`src/rtl/app_host.sv`:
```
// Host-side initiator/checker for the app demo responder: issues escape+command
// byte streams, moves LFSR payload bytes and checks the returned data and CRC32.
module app_host #(
  parameter int TIMEOUT = 'd65535
) (
  input  logic        clk_i,
  input  logic        rst_i,
  input  logic        start_i,
  input  logic [1:0]  op_i,
  input  logic [23:0] arg_i,
  output logic [7:0]  tx_data_o,
  output logic        tx_valid_o,
  input  logic        tx_ready_i,
  input  logic [7:0]  rx_data_i,
  input  logic        rx_valid_i,
  output logic        rx_ready_o,
  output logic        busy_o,
  output logic        done_o,
  output logic        pass_o,
  output logic [23:0] err_cnt_o
);

  // state  | meaning
  // IDLE   | waiting for start_i
  // HDR0/1 | send escape 00, then command byte
  // ARG0-2 | send argument bytes, LSB first
  // PAY_TX | send N+1 LFSR bytes (OUT_TEST);  PAY_RX | receive and check them (IN_TEST)
  // CRC0-3 | receive and check the four CRC32 bytes
  // DONE   | one-cycle done_o pulse, result valid
  typedef enum logic [3:0] {
    S_IDLE, S_HDR0, S_HDR1, S_ARG0, S_ARG1, S_ARG2, S_PAY_TX, S_PAY_RX,
    S_CRC0, S_CRC1, S_CRC2, S_CRC3, S_DONE
  } state_t;

  localparam logic [1:0] OP_SEED = 2'd0;
  localparam logic [1:0] OP_OUT  = 2'd1;
  localparam logic [1:0] OP_IN   = 2'd2;
  localparam logic [1:0] OP_WAIT = 2'd3;

  localparam int TW = (TIMEOUT > 2) ? $clog2(TIMEOUT) : 1;
  localparam logic [TW-1:0] TLOAD = TW'((TIMEOUT > 0) ? TIMEOUT - 1 : 0);

  function automatic logic [31:0] crc32_step(input logic [7:0] d, input logic [31:0] c);
    logic [31:0] v;
    v = c;
    for (int i = 0; i < 8; i++) begin
      if (v[31] ^ d[i]) v = {v[30:0], 1'b0} ^ 32'h04C11DB7;
      else              v = {v[30:0], 1'b0};
    end
    return v;
  endfunction

  function automatic logic [7:0] rev8(input logic [7:0] b);
    logic [7:0] r;
    for (int i = 0; i < 8; i++) r[i] = b[7-i];
    return r;
  endfunction

  state_t        r_state;
  logic [1:0]    r_op;
  logic [23:0]   r_arg;
  logic [23:0]   r_lfsr;
  logic [31:0]   r_crc;
  logic [23:0]   r_cnt;
  logic [23:0]   r_err_cnt;
  logic [TW-1:0] r_tmr;
  logic [7:0]    r_tx_data;
  logic          r_tx_valid;
  logic          r_rx_ready;
  logic          r_busy;
  logic          r_done;
  logic          r_pass;

  logic          w_tx_fire;
  logic          w_rx_fire;
  logic [31:0]   w_crc_nxt;
  logic [23:0]   w_lfsr_nxt;
  logic [31:0]   w_crc_inv;
  logic [7:0]    w_crc_exp;
  logic [7:0]    w_rx_exp;
  logic          w_rx_bad;
  logic          w_err_sat;
  logic          w_timeout;
  logic [7:0]    w_cmd;

  assign w_tx_fire  = r_tx_valid & tx_ready_i;
  assign w_rx_fire  = r_rx_ready & rx_valid_i;
  assign w_crc_nxt  = crc32_step(r_lfsr[7:0], r_crc);
  assign w_lfsr_nxt = {r_lfsr[22:0], ~^(r_lfsr & 24'hE10000)};
  assign w_crc_inv  = ~r_crc;
  assign w_err_sat  = &r_err_cnt;
  assign w_rx_exp   = (r_state == S_PAY_RX) ? r_lfsr[7:0] : w_crc_exp;
  assign w_rx_bad   = w_rx_fire & (rx_data_i != w_rx_exp);
  assign w_timeout  = (TIMEOUT != 0) && r_rx_ready && !rx_valid_i && (r_tmr == '0);

  always_comb begin
    w_crc_exp = 8'h00;
    case (r_state)
      S_CRC0:  w_crc_exp = rev8(w_crc_inv[31:24]);
      S_CRC1:  w_crc_exp = rev8(w_crc_inv[23:16]);
      S_CRC2:  w_crc_exp = rev8(w_crc_inv[15:8]);
      S_CRC3:  w_crc_exp = rev8(w_crc_inv[7:0]);
      default: w_crc_exp = 8'h00;
    endcase
  end

  always_comb begin
    w_cmd = 8'h04;
    case (r_op)
      OP_SEED: w_cmd = 8'h04;
      OP_OUT:  w_cmd = 8'h02;
      OP_IN:   w_cmd = 8'h01;
      default: w_cmd = 8'h03;
    endcase
  end

  always_ff @(posedge clk_i) begin
    if (rst_i) begin
      r_state    <= S_IDLE;
      r_op       <= OP_SEED;
      r_arg      <= '0;
      r_lfsr     <= '0;
      r_crc      <= '0;
      r_cnt      <= '0;
      r_err_cnt  <= '0;
      r_tmr      <= TLOAD;
      r_tx_data  <= 8'h00;
      r_tx_valid <= 1'b0;
      r_rx_ready <= 1'b0;
      r_busy     <= 1'b0;
      r_done     <= 1'b0;
      r_pass     <= 1'b0;
    end else begin
      r_done <= 1'b0;
      // Idle timer restarts on every cycle a byte is offered or outside RX states
      if (!r_rx_ready || rx_valid_i) r_tmr <= TLOAD;
      else if (r_tmr != '0)          r_tmr <= r_tmr - 1'b1;
      if (w_rx_bad && !w_err_sat) r_err_cnt <= r_err_cnt + 24'd1;

      case (r_state)
        S_IDLE: if (start_i) begin
          r_op       <= op_i;
          r_arg      <= arg_i;
          r_err_cnt  <= '0;
          r_pass     <= 1'b0;
          r_busy     <= 1'b1;
          r_tx_valid <= 1'b1;
          r_tx_data  <= 8'h00;
          r_state    <= S_HDR0;
        end
        S_HDR0: if (w_tx_fire) begin
          r_tx_data <= w_cmd;
          r_state   <= S_HDR1;
        end
        S_HDR1: if (w_tx_fire) begin
          r_tx_data <= r_arg[7:0];
          r_state   <= S_ARG0;
        end
        S_ARG0: if (w_tx_fire) begin
          if (r_op == OP_WAIT) begin
            r_tx_valid <= 1'b0;
            r_pass     <= 1'b1;
            r_done     <= 1'b1;
            r_state    <= S_DONE;
          end else begin
            r_tx_data <= r_arg[15:8];
            r_state   <= S_ARG1;
          end
        end
        S_ARG1: if (w_tx_fire) begin
          r_tx_data <= r_arg[23:16];
          r_state   <= S_ARG2;
        end
        S_ARG2: if (w_tx_fire) begin
          r_crc <= 32'hFFFFFFFF;
          r_cnt <= r_arg;
          if (r_op == OP_SEED) begin
            r_lfsr     <= r_arg;
            r_tx_valid <= 1'b0;
            r_pass     <= 1'b1;
            r_done     <= 1'b1;
            r_state    <= S_DONE;
          end else if (r_op == OP_OUT) begin
            r_tx_data <= r_lfsr[7:0];
            r_state   <= S_PAY_TX;
          end else begin
            r_tx_valid <= 1'b0;
            r_rx_ready <= 1'b1;
            r_state    <= S_PAY_RX;
          end
        end
        S_PAY_TX: if (w_tx_fire) begin
          r_crc  <= w_crc_nxt;
          r_lfsr <= w_lfsr_nxt;
          r_cnt  <= r_cnt - 24'd1;
          if (r_cnt == '0) begin
            r_tx_valid <= 1'b0;
            r_rx_ready <= 1'b1;
            r_state    <= S_CRC0;
          end else begin
            r_tx_data <= w_lfsr_nxt[7:0];
          end
        end
        S_PAY_RX: if (w_rx_fire) begin
          r_crc  <= w_crc_nxt;
          r_lfsr <= w_lfsr_nxt;
          r_cnt  <= r_cnt - 24'd1;
          if (r_cnt == '0) r_state <= S_CRC0;
        end
        S_CRC0: if (w_rx_fire) r_state <= S_CRC1;
        S_CRC1: if (w_rx_fire) r_state <= S_CRC2;
        S_CRC2: if (w_rx_fire) r_state <= S_CRC3;
        S_CRC3: if (w_rx_fire) begin
          r_rx_ready <= 1'b0;
          r_pass     <= (r_err_cnt == '0) && !w_rx_bad;
          r_done     <= 1'b1;
          r_state    <= S_DONE;
        end
        S_DONE: begin
          r_busy  <= 1'b0;
          r_state <= S_IDLE;
        end
        default: r_state <= S_IDLE;
      endcase

      if (w_timeout) begin
        r_rx_ready <= 1'b0;
        r_pass     <= 1'b0;
        r_done     <= 1'b1;
        r_state    <= S_DONE;
      end
    end
  end

  assign tx_data_o  = r_tx_data;
  assign tx_valid_o = r_tx_valid;
  assign rx_ready_o = r_rx_ready;
  assign busy_o     = r_busy;
  assign done_o     = r_done;
  assign pass_o     = r_pass;
  assign err_cnt_o  = r_err_cnt;

endmodule

```
`config.mk`:
```
export PLATFORM = ihp-sg13g2
export DESIGN_NAME = app_host
export DESIGN_NICKNAME = d
export VERILOG_FILES = /design/src/rtl/app_host.sv
export SDC_FILE = /design/constraint.sdc
export NUM_CORES = 1
export LEC_CHECK = 0
export ABC_AREA = 1
export BUFFER_PORTS_ARGS = -buffer_cell sg13g2_buf_2
export CAP_MARGIN = 0
export CELL_PAD_IN_SITES_DETAIL_PLACEMENT = 1
export CELL_PAD_IN_SITES_GLOBAL_PLACEMENT = 2
export CORE_MARGIN = 22
export CORE_UTILIZATION = 39
export CTS_CLUSTER_DIAMETER = 100
export DETAILED_ROUTE_END_ITERATION = 10
export PLACE_DENSITY_LB_ADDON = 0.1
export RECOVER_POWER = 50
export SYNTH_ARGS = -nofsm -noshare
export SYNTH_HDL_FRONTEND = slang
export SYNTH_SLANG_ARGS = --single-unit
```
`constraint.sdc`:
```
create_clock -name clk_i -period 2.94 [get_ports clk_i]
set_clock_uncertainty 0.2 [all_clocks]
set_input_delay 0.294 -clock clk_i [delete_from_list [all_inputs] [get_ports clk_i]]
set_output_delay 0.294 -clock clk_i [all_outputs]
set_load 0.01 [all_outputs]
```
`ihp-sg13g2_excerpts/config.mk`:
```
# From ihp-sg13g2/config.mk (excerpt)
# A value set with ?= is a default, which the design's own settings replace.
export DONT_USE_CELLS += \
sg13g2_lgcp_1 \
sg13g2_sighold \
sg13g2_slgcp_1 \
sg13g2_dfrbp_2
export IO_PLACER_V ?= Metal2
export IO_PLACER_H ?= Metal3
export CORE_MARGIN ?= 17.5
export PLACE_DENSITY ?= 0.65
export MIN_ROUTING_LAYER    ?= Metal2
export MAX_ROUTING_LAYER    ?= Metal5
```
`ihp-sg13g2_excerpts/tech.lef`:
```
# From ihp-sg13g2/lef/sg13g2_tech.lef (excerpt)
LAYER Metal1
  TYPE ROUTING ;
  DIRECTION HORIZONTAL ;
  PITCH 0.42 ;
  WIDTH 0.16 ;
END Metal1
LAYER Metal2
  TYPE ROUTING ;
  DIRECTION VERTICAL ;
  PITCH 0.48 ;
  WIDTH 0.20 ;
END Metal2
LAYER Metal3
  TYPE ROUTING ;
  DIRECTION HORIZONTAL ;
  PITCH 0.42 ;
  WIDTH 0.20 ;
END Metal3
LAYER Metal4
  TYPE ROUTING ;
  DIRECTION VERTICAL ;
  PITCH 0.48 ;
  WIDTH 0.20 ;
END Metal4
LAYER Metal5
  TYPE ROUTING ;
  DIRECTION HORIZONTAL ;
  PITCH 0.42 ;
  WIDTH 0.20 ;
END Metal5
# From ihp-sg13g2/lef/sg13g2_stdcell.lef (excerpt)
SITE CoreSite
  CLASS CORE ;
  SIZE 0.48 BY 3.78 ;
END CoreSite
```
`ihp-sg13g2_excerpts/setRC.tcl`:
```
# From ihp-sg13g2/setRC.tcl (excerpt)
# Resistance in kohm and capacitance in pF, per um of wire. Final timing uses extracted values instead.
set_layer_rc -layer Metal2 -resistance 2.53519E-03 -capacitance 1.69121E-04
set_layer_rc -layer Metal3 -resistance 1.54329E-03 -capacitance 1.82832E-04
set_layer_rc -layer Metal4 -resistance 6.31424E-04 -capacitance 1.66454E-04
set_layer_rc -layer Metal5 -resistance 6.84051E-04 -capacitance 8.57431E-05
set_wire_rc -signal -resistance 2.07259E-03 -capacitance 1.73072E-04
set_wire_rc -clock -resistance 2.48603E-03 -capacitance 1.44812E-04
```
`ihp-sg13g2_excerpts/cells.lib`:
```
/* Parts of the Liberty data used for synthesis and timing (excerpt, values as in the source).
   Cells: for some kinds of gate, the type with the most instances after synthesis of the first run.
   It also covers part of the worst setup path after synthesis of the first run. Some of that path's
   arcs have their delay table, in full. Other cells, attributes and tables are omitted. */
/* ihp-sg13g2/lib/sg13g2_stdcell_typ_1p20V_25C.lib */
library (sg13g2_stdcell_typ_1p20V_25C) {
  delay_model : table_lookup;
  capacitive_load_unit (1,pf);
  leakage_power_unit : "1pW";
  time_unit : "1ns";
  voltage_unit : "1V";
  nom_temperature : 25;
  nom_voltage : 1.2;
  operating_conditions (sg13g2_stdcell_typ_1p20V_25C) {
    process : 1;
    temperature : 25;
    voltage : 1.2;
  }
  lu_table_template (TIMING_DELAY_7x7ds1) {
    variable_1 : input_net_transition;
    variable_2 : total_output_net_capacitance;
  }
  cell (sg13g2_a21oi_1) {
    area : 9.072;
    cell_leakage_power : 114.477;
    pin (Y) {
      direction : "output";
      function : "!((A1*A2)+B1)";
    }
    pin (A1) {
      direction : "input";
      capacitance : 0.00301392;
    }
    pin (A2) {
      direction : "input";
      capacitance : 0.00304949;
    }
    pin (B1) {
      direction : "input";
      capacitance : 0.00287829;
    }
  }
  cell (sg13g2_dfrbpq_1) {
    area : 48.9888;
    cell_leakage_power : 510.516;
    pin (Q) {
      direction : "output";
      function : "IQ";
    }
    pin (CLK) {
      direction : "input";
      capacitance : 0.00276968;
    }
    pin (D) {
      direction : "input";
      capacitance : 0.00141962;
    }
    pin (RESET_B) {
      direction : "input";
      capacitance : 0.00508666;
    }
    ff (IQ,IQN) {
      clear : "RESET_B'";
      clocked_on : "CLK";
      next_state : "D";
    }
  }
  cell (sg13g2_inv_1) {
    area : 5.4432;
    cell_leakage_power : 63.0032;
    pin (Y) {
      direction : "output";
      function : "!(A)";
    }
    pin (A) {
      direction : "input";
      capacitance : 0.00286745;
    }
  }
  cell (sg13g2_inv_4) {
    area : 10.8864;
    pin (Y) {
      direction : "output";
      function : "!(A)";
      timing () {
        related_pin : "A";
        timing_sense : negative_unate;
        timing_type : combinational;
        cell_rise (TIMING_DELAY_7x7ds1) {
          index_1 ("0.0186, 0.0966, 0.174, 0.3294, 0.6408, 1.263, 2.5074");
          index_2 ("0.001, 0.0936, 0.156, 0.2592, 0.432, 0.72, 1.2");
          values ( \
            "0.01671, 0.0844096, 0.127816, 0.19952, 0.319393, 0.519524, 0.852236", \
            "0.031066, 0.126824, 0.17191, 0.243966, 0.363921, 0.563875, 0.897199", \
            "0.0379709, 0.16034, 0.210845, 0.285806, 0.406411, 0.6062, 0.939507", \
            "0.0459545, 0.212193, 0.275806, 0.363018, 0.491678, 0.694287, 1.02737", \
            "0.0547583, 0.287164, 0.373185, 0.487323, 0.642389, 0.864387, 1.20605", \
            "0.0626853, 0.384039, 0.507319, 0.662527, 0.868879, 1.14411, 1.53181", \
            "0.0663318, 0.503964, 0.678712, 0.903827, 1.19042, 1.56368, 2.05668" \
          );
        }
      }
    }
    pin (A) {
      direction : "input";
      capacitance : 0.0112211;
    }
  }
  cell (sg13g2_nand3_1) {
    area : 9.072;
    pin (Y) {
      direction : "output";
      function : "!(A*B*C)";
      timing () {
        related_pin : "A";
        timing_sense : negative_unate;
        timing_type : combinational;
        cell_fall (TIMING_DELAY_7x7ds1) {
          index_1 ("0.0186, 0.0966, 0.174, 0.3294, 0.6408, 1.263, 2.5074");
          index_2 ("0.001, 0.0234, 0.039, 0.0648, 0.108, 0.18, 0.3");
          values ( \
            "0.0439296, 0.180243, 0.273306, 0.426913, 0.684112, 1.11264, 1.82685", \
            "0.0694206, 0.217081, 0.310674, 0.464647, 0.722055, 1.15111, 1.86538", \
            "0.0856332, 0.252329, 0.347774, 0.502035, 0.759518, 1.18809, 1.90242", \
            "0.108146, 0.311207, 0.416124, 0.575859, 0.834069, 1.2623, 1.97746", \
            "0.140848, 0.401689, 0.527262, 0.708536, 0.98259, 1.41476, 2.12781", \
            "0.187646, 0.531913, 0.692326, 0.915855, 1.23504, 1.70455, 2.43509", \
            "0.254861, 0.712685, 0.926169, 1.21319, 1.61689, 2.17871, 2.99382" \
          );
        }
      }
    }
    pin (A) {
      direction : "input";
      capacitance : 0.00287977;
    }
    pin (B) {
      direction : "input";
      capacitance : 0.00300949;
    }
    pin (C) {
      direction : "input";
      capacitance : 0.00297917;
    }
  }
  cell (sg13g2_nor2_1) {
    area : 7.2576;
    cell_leakage_power : 82.9235;
    pin (Y) {
      direction : "output";
      function : "!(A+B)";
    }
    pin (A) {
      direction : "input";
      capacitance : 0.00304068;
    }
    pin (B) {
      direction : "input";
      capacitance : 0.00291906;
    }
  }
  cell (sg13g2_nor3_2) {
    area : 16.3296;
    pin (Y) {
      direction : "output";
      function : "!(A+B+C)";
      timing () {
        related_pin : "B";
        timing_sense : negative_unate;
        timing_type : combinational;
        cell_rise (TIMING_DELAY_7x7ds1) {
          index_1 ("0.0186, 0.0966, 0.174, 0.3294, 0.6408, 1.263, 2.5074");
          index_2 ("0.001, 0.0468, 0.078, 0.1296, 0.216, 0.36, 0.6");
          values ( \
            "0.0646975, 0.269395, 0.406645, 0.633352, 1.01275, 1.64505, 2.69874", \
            "0.0892436, 0.298488, 0.43628, 0.663492, 1.04352, 1.67575, 2.72967", \
            "0.103805, 0.324675, 0.46273, 0.689967, 1.07028, 1.70316, 2.75697", \
            "0.121817, 0.374676, 0.516109, 0.744561, 1.12484, 1.75806, 2.81241", \
            "0.144463, 0.459076, 0.61494, 0.853322, 1.23753, 1.87139, 2.92623", \
            "0.178861, 0.584793, 0.771326, 1.04058, 1.44919, 2.09473, 3.1501", \
            "0.233236, 0.762208, 1.00207, 1.33103, 1.8054, 2.50736, 3.5984" \
          );
        }
      }
    }
    pin (A) {
      direction : "input";
      capacitance : 0.00575969;
    }
    pin (B) {
      direction : "input";
      capacitance : 0.0057518;
    }
    pin (C) {
      direction : "input";
      capacitance : 0.00557185;
    }
  }
}
```
== The excerpt's cells in the synthesized netlist of the first run ==
{| class="wikitable"
|+ Cells by type
! library cell !! count !! area of all instances (µm²)
|-
| dfrbpq_1 || 163 || 7985.2
|-
| inv_1 || 160 || 870.9
|-
| a21oi_1 || 129 || 1170.3
|-
| nor2_1 || 116 || 841.9
|-
| nand3_1 || 29 || 263.1
|-
| nor3_2 || 12 || 196.0
|-
| inv_4 || 1 || 10.9
|-
| other types (23) || 532 || 5431.3
|-
| total || 1142 || 16769.5
|}

== Worst setup path after synthesis of the first run, arc by arc ==
No wires, ideal clock.

* Kind: reg-to-reg
* Clock arrival at the launching flip-flop: 0.0000 ns

{| class="wikitable"
|+ Arc by arc
! library cell !! arc !! edges !! slew at the input (ns) !! fanout !! output load (pF) !! arc delay (ns) !! arrival at the output (ns)
|-
| dfrbpq_1 || CLK->Q || rise->fall || 0.0000 || 3 || 0.0119 || 0.1721 || 0.1721
|-
| nor2_2 || A->Y || fall->rise || 0.0459 || 3 || 0.0094 || 0.0734 || 0.2455
|-
| nand4_1 || A->Y || rise->fall || 0.0589 || 4 || 0.0164 || 0.1962 || 0.4417
|-
| nor3_2 || C->Y || fall->rise || 0.2130 || 3 || 0.0088 || 0.1296 || 0.5713
|-
| nand4_1 || A->Y || rise->fall || 0.1182 || 3 || 0.0111 || 0.1739 || 0.7452
|-
| nor3_2 || C->Y || fall->rise || 0.1654 || 4 || 0.0119 || 0.1365 || 0.8816
|-
| nand4_1 || A->Y || rise->fall || 0.1292 || 4 || 0.0138 || 0.2010 || 1.0827
|-
| nor3_2 || C->Y || fall->rise || 0.1939 || 3 || 0.0094 || 0.1292 || 1.2118
|-
| nand4_1 || A->Y || rise->fall || 0.1187 || 3 || 0.0133 || 0.1930 || 1.4048
|-
| nor3_2 || C->Y || fall->rise || 0.1874 || 4 || 0.0123 || 0.1430 || 1.5478
|-
| nand3_1 || A->Y || rise->fall || 0.1344 || 4 || 0.0196 || 0.2074 || 1.7552
|-
| inv_4 || A->Y || fall->rise || 0.1912 || 3 || 0.0121 || 0.0542 || 1.8093
|-
| nand2_2 || A->Y || rise->fall || 0.0465 || 1 || 0.0084 || 0.0528 || 1.8621
|-
| buf_8 || A->X || fall->fall || 0.0452 || 9 || 0.0298 || 0.0859 || 1.9480
|-
| nand2_2 || A->Y || fall->rise || 0.0276 || 8 || 0.0240 || 0.0572 || 2.0052
|-
| nor2b_1 || A->Y || rise->fall || 0.0628 || 1 || 0.0058 || 0.0479 || 2.0530
|-
| nor3_2 || B->Y || fall->rise || 0.0336 || 1 || 0.0014 || 0.0712 || 2.1243
|}

* Data arrival time: 2.1243 ns
* Data required time: 2.6126 ns
* Path slack: 0.4883 ns

==> results of run 1 <==
## worst paths after layout
| kind | end | slack, ps | depth (start not counted) |
|---|---|---|---|
| min reg2reg | r_tmr[0]$_SDFFE_PP0P_ | 80 | 1 |
| max reg2reg | tx_data_o[7]$_SDFFE_PP0P_ | 210 | 16 |
| max | tx_data_o[7]$_SDFFE_PP0P_ | 210 | 16 |
| min | r_op[0]$_SDFFE_PP0P_ | 70 | 3 |
## sequential cells by signal, summed over array words and instances, names as in the netlist, 4 cells and up
signal / flops
err_cnt_o: 24
r_crc: 32
r_lfsr: 24
r_state: 4
r_cnt: 24
r_tmr: 16
tx_data_o: 8
r_arg: 24
## routing by layer
layer / vias to the layer above / track usage (%)
Metal5: - / 0
Metal4: 0 / 0.0421
Metal3: 99 / 14.2
Metal2: 3940 / 20.8
Metal1: 4501 / -
## logic make-up after synthesis
logic type,Yosys count
simple gates,355
compound gates,317
buf+inv,226
flops,163
xor+xnor,80
other cells,1
## timing repair
action                     in CTS  in global routing
setup buffers                   0                  2
setup endpoints to repair       0                 27
resized for setup               0                  9
hold buffers                   28                  0
hold endpoints to repair       29                  0
## worst reg2reg max path, stage delays in order, from the launching register on
cell	delay, ps
dfrbpq_1	190
nor2_2	90
nand4_1	170
nor3_2	140
nand4_1	230
nor3_2	180
nand4_1	180
nor3_2	140
nand4_1	260
nor3_2	170
nand3_1	120
buf_4	100
inv_4	30
nand2_2	60
buf_1	160
a21oi_1	140
nor3_2	50
## layout by cell type (no fill, tap or decap), types with 11 or more instances in the layout
master / instances
a22oi_1: 26
inv_1: 163
buf_2: 41
buf_1: 115
nand2_1: 96
nor2_1: 111
nor3_2: 12
dlygate4sd3_1: 28
nand3_1: 29
tiehi: 163
dfrbpq_1: 163
nor2b_1: 13
o21ai_1: 104
nor4_1: 14
buf_16: 16
nor3_1: 36
nand4_1: 13
a21oi_1: 128
xor2_1: 15
buf_8: 33
a221oi_1: 52
xnor2_1: 65
nand2b_1: 11
## metrics by stage
step | area (sq um) | hold WS (ps)
after global routing | 20700 | 58.8
final | 20700 | 71.0
after detailed placement | 18700 | 79.2
after CTS | 20700 | 40.8
after global placement | 18700 | 71.9
after floorplan | 17900 | 50.7
## power by group through the flow
stage / sequential, W / combinational [W] / clock [W]
2_1_floorplan: 0.00332 / 0.000803 / 0
3_3_place_gp: 0.00336 / 0.00110 / 0
3_5_place_dp: 0.00336 / 0.00112 / 0
4_1_cts: 0.00334 / 0.00115 / 0.00242
5_1_grt: 0.00335 / 0.00130 / 0.00252
6_report: 0.00334 / 0.00116 / 0.00238
## cell type report
type	count	area (sq um)	area share, %
flip-flops and latches	163	7990	38.6
multi-input cells	752	7420	35.9
repair buffers	185	1680	8.12
clock buffers	49	1500	7.28
tie cells	163	1180	5.72
inverters	161	882	4.27
clock inverters	3	16.3	0.0790
==> results.py, run 1 <==
metrics = {
    "outcome": {
        "outcome": "complete, but fails checks",
        "violations": "max-fanout violations",
    },
    "die": {
        "start_util_pct": 39.7,
        "die_area_sq_um": 63200,
        "tapCellCount": 0,
        "die_h_um": 251,
        "io_pins": 76,
        "core_sq_um": 42200,
        "fp.dieW_um": 251,
        "row_count": 54,
    },
    "power": {
        "p_total_w": 0.00687,
        "p_leak_nw": 1320,
        "clkPwrFrac_pct": 34.6,
        "powerDensity_nw_per_um2": 333,
        "ir_drop_mv": 14.1,
        "pwr-share-seq_pct": 48.5,
        "p_switching_w": 0.00162,
        "p_sw_share_pct": 23.5,
        "power_frac_comb_pct": 16.8,
        "internal-power_w": 0.00525,
    },
    "synth": {
        "synthCells": 1142,
        "synth_comb_area_leader": "compound AO/OA/AOI/OAI gates",
        "synth.most_common_cell": "dfrbpq_1",
        "seq_area_frac_synth_pct": 47.6,
        "yosysWarnings": 1,
        "synth_cell_types": 30,
        "netlist.top_cell.by_area": "dfrbpq_1",
        "synth.cell_area_sq_um": 16800,
        "synth_top_area_share_pct": 47.6,
        "synth_compound_area_share_pct": 19.2,
        "yosys-mux-area-fraction_pct": 0,
        "avgSynthCellArea_sq_um": 14.7,
        "synthSimpleGateAreaFrac_pct": 17.9,
        "yosys-top-cells-count": "dfrbpq_1, inv_1, a21oi_1",
        "ys_seq_elements": 163,
        "synthFlopType": "dfrbpq_1",
        "synth_xor_area_share_pct": 6.92,
        "synth_area_leaders": "dfrbpq_1, a21oi_1, xnor2_1, o21ai_1, inv_1",
    },
    "clock_tree": {
        "root_buffer": "buf_8",
        "max-clock-path-buffers": 3,
        "cts_max_level": 5,
        "cts_tree": "built",
        "cts_sinks": 163,
        "cts_buffers": 49,
        "path_clk_slew_ps": 30,
        "clk_latency_ps": 380,
    },
    "timing": {
        "fin_crit_ps": 2730,
        "relSlewSlack_pct": 80.3,
        "setup_tns_ps": 0,
        "fmax_ghz": 0.367,
        "drv_fanout": 1,
        "worst_slack_ps": 212,
        "hold_viol": 0,
        "post-route-period-util_pct": 92.8,
        "finalSetupViolations": 0,
        "drv_slew": 0,
        "worst_pin_slew_ps": 493,
    },
    "detailed_routing": {
        "metal2Wirelength_mm": 20.9,
        "top_layer_used": "Metal4",
        "via_count": 8540,
        "dr_wl_metal3_mm": 18.4,
        "ant_nets": 0,
        "post_drt_via_cell_ratio": 5.79,
        "dr.pass1.iters": 4,
        "post_drt_wl_per_cell_um": 27.1,
        "remaining_drc_errors": 0,
        "dr.first_iter.drc_count": 361,
        "wl_metal4_um": 618,
        "wl_mm": 39.9,
    },
    "setup_path": {
        "max_stage_delay_ps": 260,
        "path_cells": "nor2_2, nand4_1, nor3_2, nand4_1, nor3_2, nand4_1, nor3_2, nand4_1, nor3_2, nand3_1, buf_4, inv_4, nand2_2, buf_1, a21oi_1, nor3_2",
        "worstPathArrival_ps": 2780,
        "crit_slowest_cell": "nand4_1",
        "crit_top_cell": "nor3_2",
        "crit_required_ps": 2990,
        "crit_type": "register to register",
        "critPathBufInv": 3,
        "crit_start": "r_cnt[0]$_SDFFE_PP0P_",
        "startpoint_type": "register",
        "cp_max_fo": 8,
        "end_kind": "register",
        "path_delay_family": "simple AND/OR/NAND/NOR gates",
        "reg2reg_from": "r_cnt[0]$_SDFFE_PP0P_",
    },
    "cells_and_area": {
        "n_antenna_cell": 0,
        "final_net_count": 1514,
        "final_util_pct": 48.9,
        "drive_gt1_share_pct": 7.79,
        "fill_cells": 2957,
        "area_growth_pct": 23.2,
        "stdcell_count": 1476,
    },
    "global_route": {
        "grt_pass1_vias": 9311,
        "globalRouteOverflowTotal": 0,
        "grt_usage_pct": 8.58,
        "grt_max_degree": 17,
        "grt_pass1_wl_mm": 62.5,
        "antenna_found_initial": 0,
    },
    "placement": {
        "io_buffers": 75,
        "place_ws_ps": 122,
        "gp_congestion": 0.507,
        "dp_hpwl_mm": 31.2,
        "dp.cells": 1394,
    },
    "worst_hold_path": {
        "hold_class": "input port to register",
        "hp-start": "start_i",
    },
    "job": {
        "cap_violations": 0,
    },
}
Note: power is estimated with default switching activity, not from simulation.
==> run 2, diff against run 1 <==
--- a/config.mk
+++ b/config.mk
@@ -15,7 +15,7 @@
 export CTS_CLUSTER_DIAMETER = 100
 export DETAILED_ROUTE_END_ITERATION = 10
 export PLACE_DENSITY_LB_ADDON = 0.1
-export RECOVER_POWER = 50
+export RECOVER_POWER = 25
 export SYNTH_ARGS = -nofsm -noshare
 export SYNTH_HDL_FRONTEND = slang
 export SYNTH_SLANG_ARGS = --single-unit
==> results.py, run 2 (same netlist as run 1, synthesis figures left out) <==
metrics = {
    "timing": {
        "setup_tns_ps": 0,
        "worst_slack_ps": 207,
        "worst_pin_slew_ps": 493,
        "fmax_ghz": 0.366,
        "drv_slew": 0,
        "finalSetupViolations": 0,
        "drv_fanout": 1,
        "fin_crit_ps": 2730,
        "relSlewSlack_pct": 80.3,
        "hold_viol": 0,
        "post-route-period-util_pct": 93.0,
    },
    "global_route": {
        "globalRouteOverflowTotal": 0,
        "grt_usage_pct": 8.58,
        "grt_max_degree": 17,
        "antenna_found_initial": 0,
        "grt_pass1_vias": 9311,
        "grt_pass1_wl_mm": 62.5,
    },
    "setup_path": {
        "crit_slowest_cell": "nand4_1",
        "worstPathArrival_ps": 2780,
        "crit_required_ps": 2990,
        "path_cells": "nor2_2, nand4_1, nor3_2, nand4_1, nor3_2, nand4_1, nor3_2, nand4_1, nor3_2, nand3_1, buf_4, inv_4, nand2_2, buf_1, a21oi_1, nor3_2",
        "cp_max_fo": 8,
        "crit_type": "register to register",
        "crit_top_cell": "nor3_2",
        "end_kind": "register",
        "startpoint_type": "register",
        "path_delay_family": "simple AND/OR/NAND/NOR gates",
        "max_stage_delay_ps": 260,
        "critPathBufInv": 3,
    },
    "die": {
        "io_pins": 76,
        "tapCellCount": 0,
        "start_util_pct": 39.7,
        "fp.dieW_um": 251,
        "core_sq_um": 42200,
        "row_count": 54,
        "die_h_um": 251,
        "die_area_sq_um": 63200,
    },
    "detailed_routing": {
        "wl_mm": 39.9,
        "post_drt_via_cell_ratio": 5.79,
        "dr.pass1.iters": 4,
        "dr.first_iter.drc_count": 371,
        "ant_nets": 0,
        "via_count": 8542,
        "post_drt_wl_per_cell_um": 27.1,
        "remaining_drc_errors": 0,
    },
    "power": {
        "p_leak_nw": 1320,
        "powerDensity_nw_per_um2": 332,
        "ir_drop_mv": 14.1,
    },
    "cells_and_area": {
        "area_growth_pct": 23.2,
        "final_util_pct": 48.9,
        "drive_gt1_share_pct": 7.86,
        "fill_cells": 2956,
        "n_antenna_cell": 0,
        "final_cell_mix": "inv_1, dfrbpq_1, tiehi, a21oi_1, buf_1",
        "largest-register": "r_crc",
        "largest_reg_flops": 32,
        "finish.instance_area_sq_um": 20700,
        "final_net_count": 1514,
        "stdcell_count": 1476,
    },
    "placement": {
        "dp.cells": 1394,
        "io_buffers": 75,
        "place_ws_ps": 122,
        "gp_congestion": 0.507,
        "dp_hpwl_mm": 31.2,
        "placed_cell_area_sq_um": 18700,
    },
    "outcome": {
        "violations": "max-fanout violations",
        "outcome": "complete, but fails checks",
    },
    "worst_hold_path": {
        "hold_class": "input port to register",
    },
    "clock_tree": {
        "root_buffer": "buf_8",
        "max-clock-path-buffers": 3,
        "cts_tree": "built",
        "clk_latency_ps": 380,
        "path_clk_slew_ps": 30,
        "cts_sinks": 163,
        "cts_buffers": 49,
        "cts_max_level": 5,
    },
    "job": {
        "cap_violations": 0,
    },
}
run 2: timing repair:
item	in CTS	in global routing
setup buffers	0	2
gates resized for setup	0	9
setup endpoints to repair	0	27
hold buffers	28	0
hold endpoints to repair	29	0
run 2: final cells by class:
cell class | instances | area, sq um | share of cell area (%)
flip-flops and latches | 163 | 7990 | 38.6
multi-input cells | 752 | 7420 | 35.9
clock inverters | 3 | 16.3 | 0.0790
inverters | 161 | 882 | 4.27
repair buffers | 185 | 1680 | 8.13
tie cells | 163 | 1180 | 5.72
clock buffers | 49 | 1500 | 7.28
run 2: path summary, 6_finish.rpt:
check | start | slack, ps | cells past startpoint | end
worst min-delay path | start_i | 70 | 3 | r_op[0]$_SDFFE_PP0P_
worst max register to register | r_cnt[0]$_SDFFE_PP0P_ | 210 | 16 | tx_data_o[7]$_SDFFE_PP0P_
worst max-delay path | r_cnt[0]$_SDFFE_PP0P_ | 210 | 16 | tx_data_o[7]$_SDFFE_PP0P_
worst min register to register | r_tmr[0]$_SDFFE_PP0P_ | 80 | 1 | r_tmr[0]$_SDFFE_PP0P_
run 2: worst min-delay path: stages:
cell,delay [ps]
buf_2,60
nand2_1,150
a21oi_1,100
run 2: where the power goes:
part,internal [W],total [W],switching [W]
clock,0.00162,0.00238,0.000760
combinational,0.000397,0.00116,0.000762
sequential,0.00324,0.00334,0.0000940
total,0.00525,0.00687,0.00162
run 2: metal layers:
metal | GRT usage, % | wire length (um) | vias to the layer above
Metal4 | 0.0421 | 655 | 0
Metal3 | 14.2 | 18400 | 91
Metal2 | 20.8 | 20900 | 3953
Metal5 | 0 | 0 | -
Metal1 | - | - | 4498
run 2: per-stage QoR:
step | power (W) | hold slack [ps]
after floorplan | 0.00412 | 50.7
after global placement | 0.00446 | 71.9
after detailed placement | 0.00448 | 79.2
after CTS | 0.00691 | 40.8
after global routing | 0.00717 | 58.8
final | 0.00687 | 71.8
==> run 3, diff against run 2 <==
--- a/config.mk
+++ b/config.mk
@@ -14,6 +14,7 @@
 export CORE_UTILIZATION = 39
 export CTS_CLUSTER_DIAMETER = 100
 export DETAILED_ROUTE_END_ITERATION = 10
+export MAX_ROUTING_LAYER = Metal4
 export PLACE_DENSITY_LB_ADDON = 0.1
 export RECOVER_POWER = 25
 export SYNTH_ARGS = -nofsm -noshare
==> constraint.sdc (replaced) <==
create_clock -name clk_i -period 2.9 [get_ports clk_i]
set_clock_uncertainty 0.2 [all_clocks]
set_input_delay 0.29 -clock clk_i [delete_from_list [all_inputs] [get_ports clk_i]]
set_output_delay 0.29 -clock clk_i [all_outputs]
set_load 0.01 [all_outputs]
==> results.py, run 3 (same netlist as run 1, synthesis figures left out) <==
metrics = {
    "outcome": {
        "outcome": "complete, but fails checks",
        "violations": "max-fanout violations",
    },
    "clock_tree": {
        "root_buffer": "buf_8",
        "max-clock-path-buffers": 3,
        "clk_latency_ps": 370,
        "cts_buffers": 49,
        "cts_tree": "built",
        "cts_sinks": 163,
        "path_clk_slew_ps": 30,
        "cts_max_level": 5,
    },
    "global_route": {
        "antenna_found_initial": 0,
        "grt_pass1_wl_mm": 62.9,
        "grt_max_degree": 17,
        "globalRouteOverflowTotal": 0,
        "grt_usage_pct": 11.9,
        "grt_pass1_vias": 9317,
    },
    "timing": {
        "drv_fanout": 1,
        "finalSetupViolations": 0,
        "setup_tns_ps": 0,
        "worst_slack_ps": 293,
        "rsz0062_at_grt": "false",
        "hold_ws_ps": 39.5,
        "drv_slew": 0,
        "relSlewSlack_pct": 80.0,
        "post-route-period-util_pct": 89.9,
        "worst_pin_slew_ps": 501,
        "fin_crit_ps": 2610,
        "fmax_ghz": 0.384,
        "hold_viol": 0,
    },
    "setup_path": {
        "max_stage_delay_ps": 220,
        "cp_max_fo": 8,
        "startpoint_type": "register",
        "critPathBufInv": 4,
        "crit_required_ps": 2950,
        "crit_slowest_cell": "nand4_1",
        "r2r_setup_slack_ps": 290,
        "crit_type": "register to register",
        "crit_top_cell": "nor3_2",
        "path_delay_family": "simple AND/OR/NAND/NOR gates",
        "path_cells": "nor2_2, nand4_1, nor3_2, nand4_1, nor3_2, nand4_1, nor3_2, nand4_1, buf_2, nor3_2, nand3_1, buf_4, inv_4, nand2_2, buf_1, a21oi_1, nor3_2",
        "worstPathArrival_ps": 2650,
        "end_kind": "register",
    },
    "detailed_routing": {
        "post_drt_via_cell_ratio": 5.76,
        "wl_mm": 39.9,
        "post_drt_wl_per_cell_um": 27.1,
        "dr.pass1.iters": 5,
        "via_count": 8509,
        "dr.first_iter.drc_count": 423,
        "remaining_drc_errors": 0,
        "ant_nets": 0,
    },
    "cells_and_area": {
        "final_cell_mix": "inv_1, dfrbpq_1, tiehi, a21oi_1",
        "seqCellArea_sq_um": 7990,
        "largest-register": "r_crc",
        "largest_reg_flops": 32,
        "n_antenna_cell": 0,
        "finish.instance_area_sq_um": 20700,
        "drive_gt1_share_pct": 7.99,
        "fill_cells": 2965,
        "final_net_count": 1514,
        "area_growth_pct": 23.2,
        "multi_input_area_sq_um": 7420,
    },
    "power": {
        "powerDensity_nw_per_um2": 337,
        "p_leak_nw": 1320,
        "p_total_w": 0.00697,
        "ir_drop_mv": 6.05,
    },
    "die": {
        "io_pins": 76,
        "core_sq_um": 42200,
        "row_count": 54,
        "fp.dieW_um": 251,
        "start_util_pct": 39.7,
        "die_area_sq_um": 63200,
        "die_h_um": 251,
        "tapCellCount": 0,
    },
    "placement": {
        "placed_cell_area_sq_um": 18700,
        "io_buffers": 75,
        "place_ws_ps": 144,
        "dp_hpwl_mm": 31.5,
        "gp_congestion": 0.630,
    },
    "job": {
        "cap_violations": 0,
    },
    "worst_hold_path": {
        "hold_class": "input port to register",
    },
}
## run 3: metal layers
layer,track usage (%),routed length (um)
Metal5,-,0
Metal4,0.0561,630
Metal3,14.2,18400
Metal2,20.9,20900
## run 3: power breakdown
group | switching (W) | internal (W)
clock network | 0.000764 | 0.00164
registers | 0.000102 | 0.00329
logic | 0.000770 | 0.000408
total | 0.00164 | 0.00533
## run 3: area by class of cell
class | count | share of cell area, %
Sequential cell | 163 | 38.6
Timing Repair Buffer | 185 | 8.14
Inverter | 161 | 4.27
Multi-Input combinational cell | 752 | 35.9
Tie cell | 163 | 5.72
Clock inverter | 3 | 0.0790
Clock buffer | 49 | 7.28
## run 3: worst register-to-register path: cells and delay by family (launching register included)
family	cells	stage delay, ps
flops	1	190
compound gates	1	120
buf+inv	4	420
simple gates	12	1560
## run 3: worst paths after layout
check | startpoint | cells after the start | endpoint
worst max-delay path | r_cnt[0]$_SDFFE_PP0P_ | 17 | tx_data_o[0]$_SDFFE_PP0P_
worst max register to register | r_cnt[0]$_SDFFE_PP0P_ | 17 | tx_data_o[0]$_SDFFE_PP0P_
worst min-delay path | rst_i | 4 | rx_ready_o$_SDFFE_PP0P_
worst min register to register | r_tmr[0]$_SDFFE_PP0P_ | 1 | r_tmr[0]$_SDFFE_PP0P_
## run 3: stage by stage
stage / util (%) / std cells
6_report: 48.9 / 1476
5_1_grt: 48.9 / 1476
4_1_cts: 48.9 / 1472
3_5_place_dp: 44.3 / 1393
3_3_place_gp: 44.3 / 1393
2_1_floorplan: - / 1304
## run 3: timing repair
action                                  in CTS  in global routing
setup buffers                                0                  4
hold buffers                                27                  0
gates resized for setup                      0                  8
endpoints found under the setup margin       0                 27
endpoints found under the hold margin       29                  0
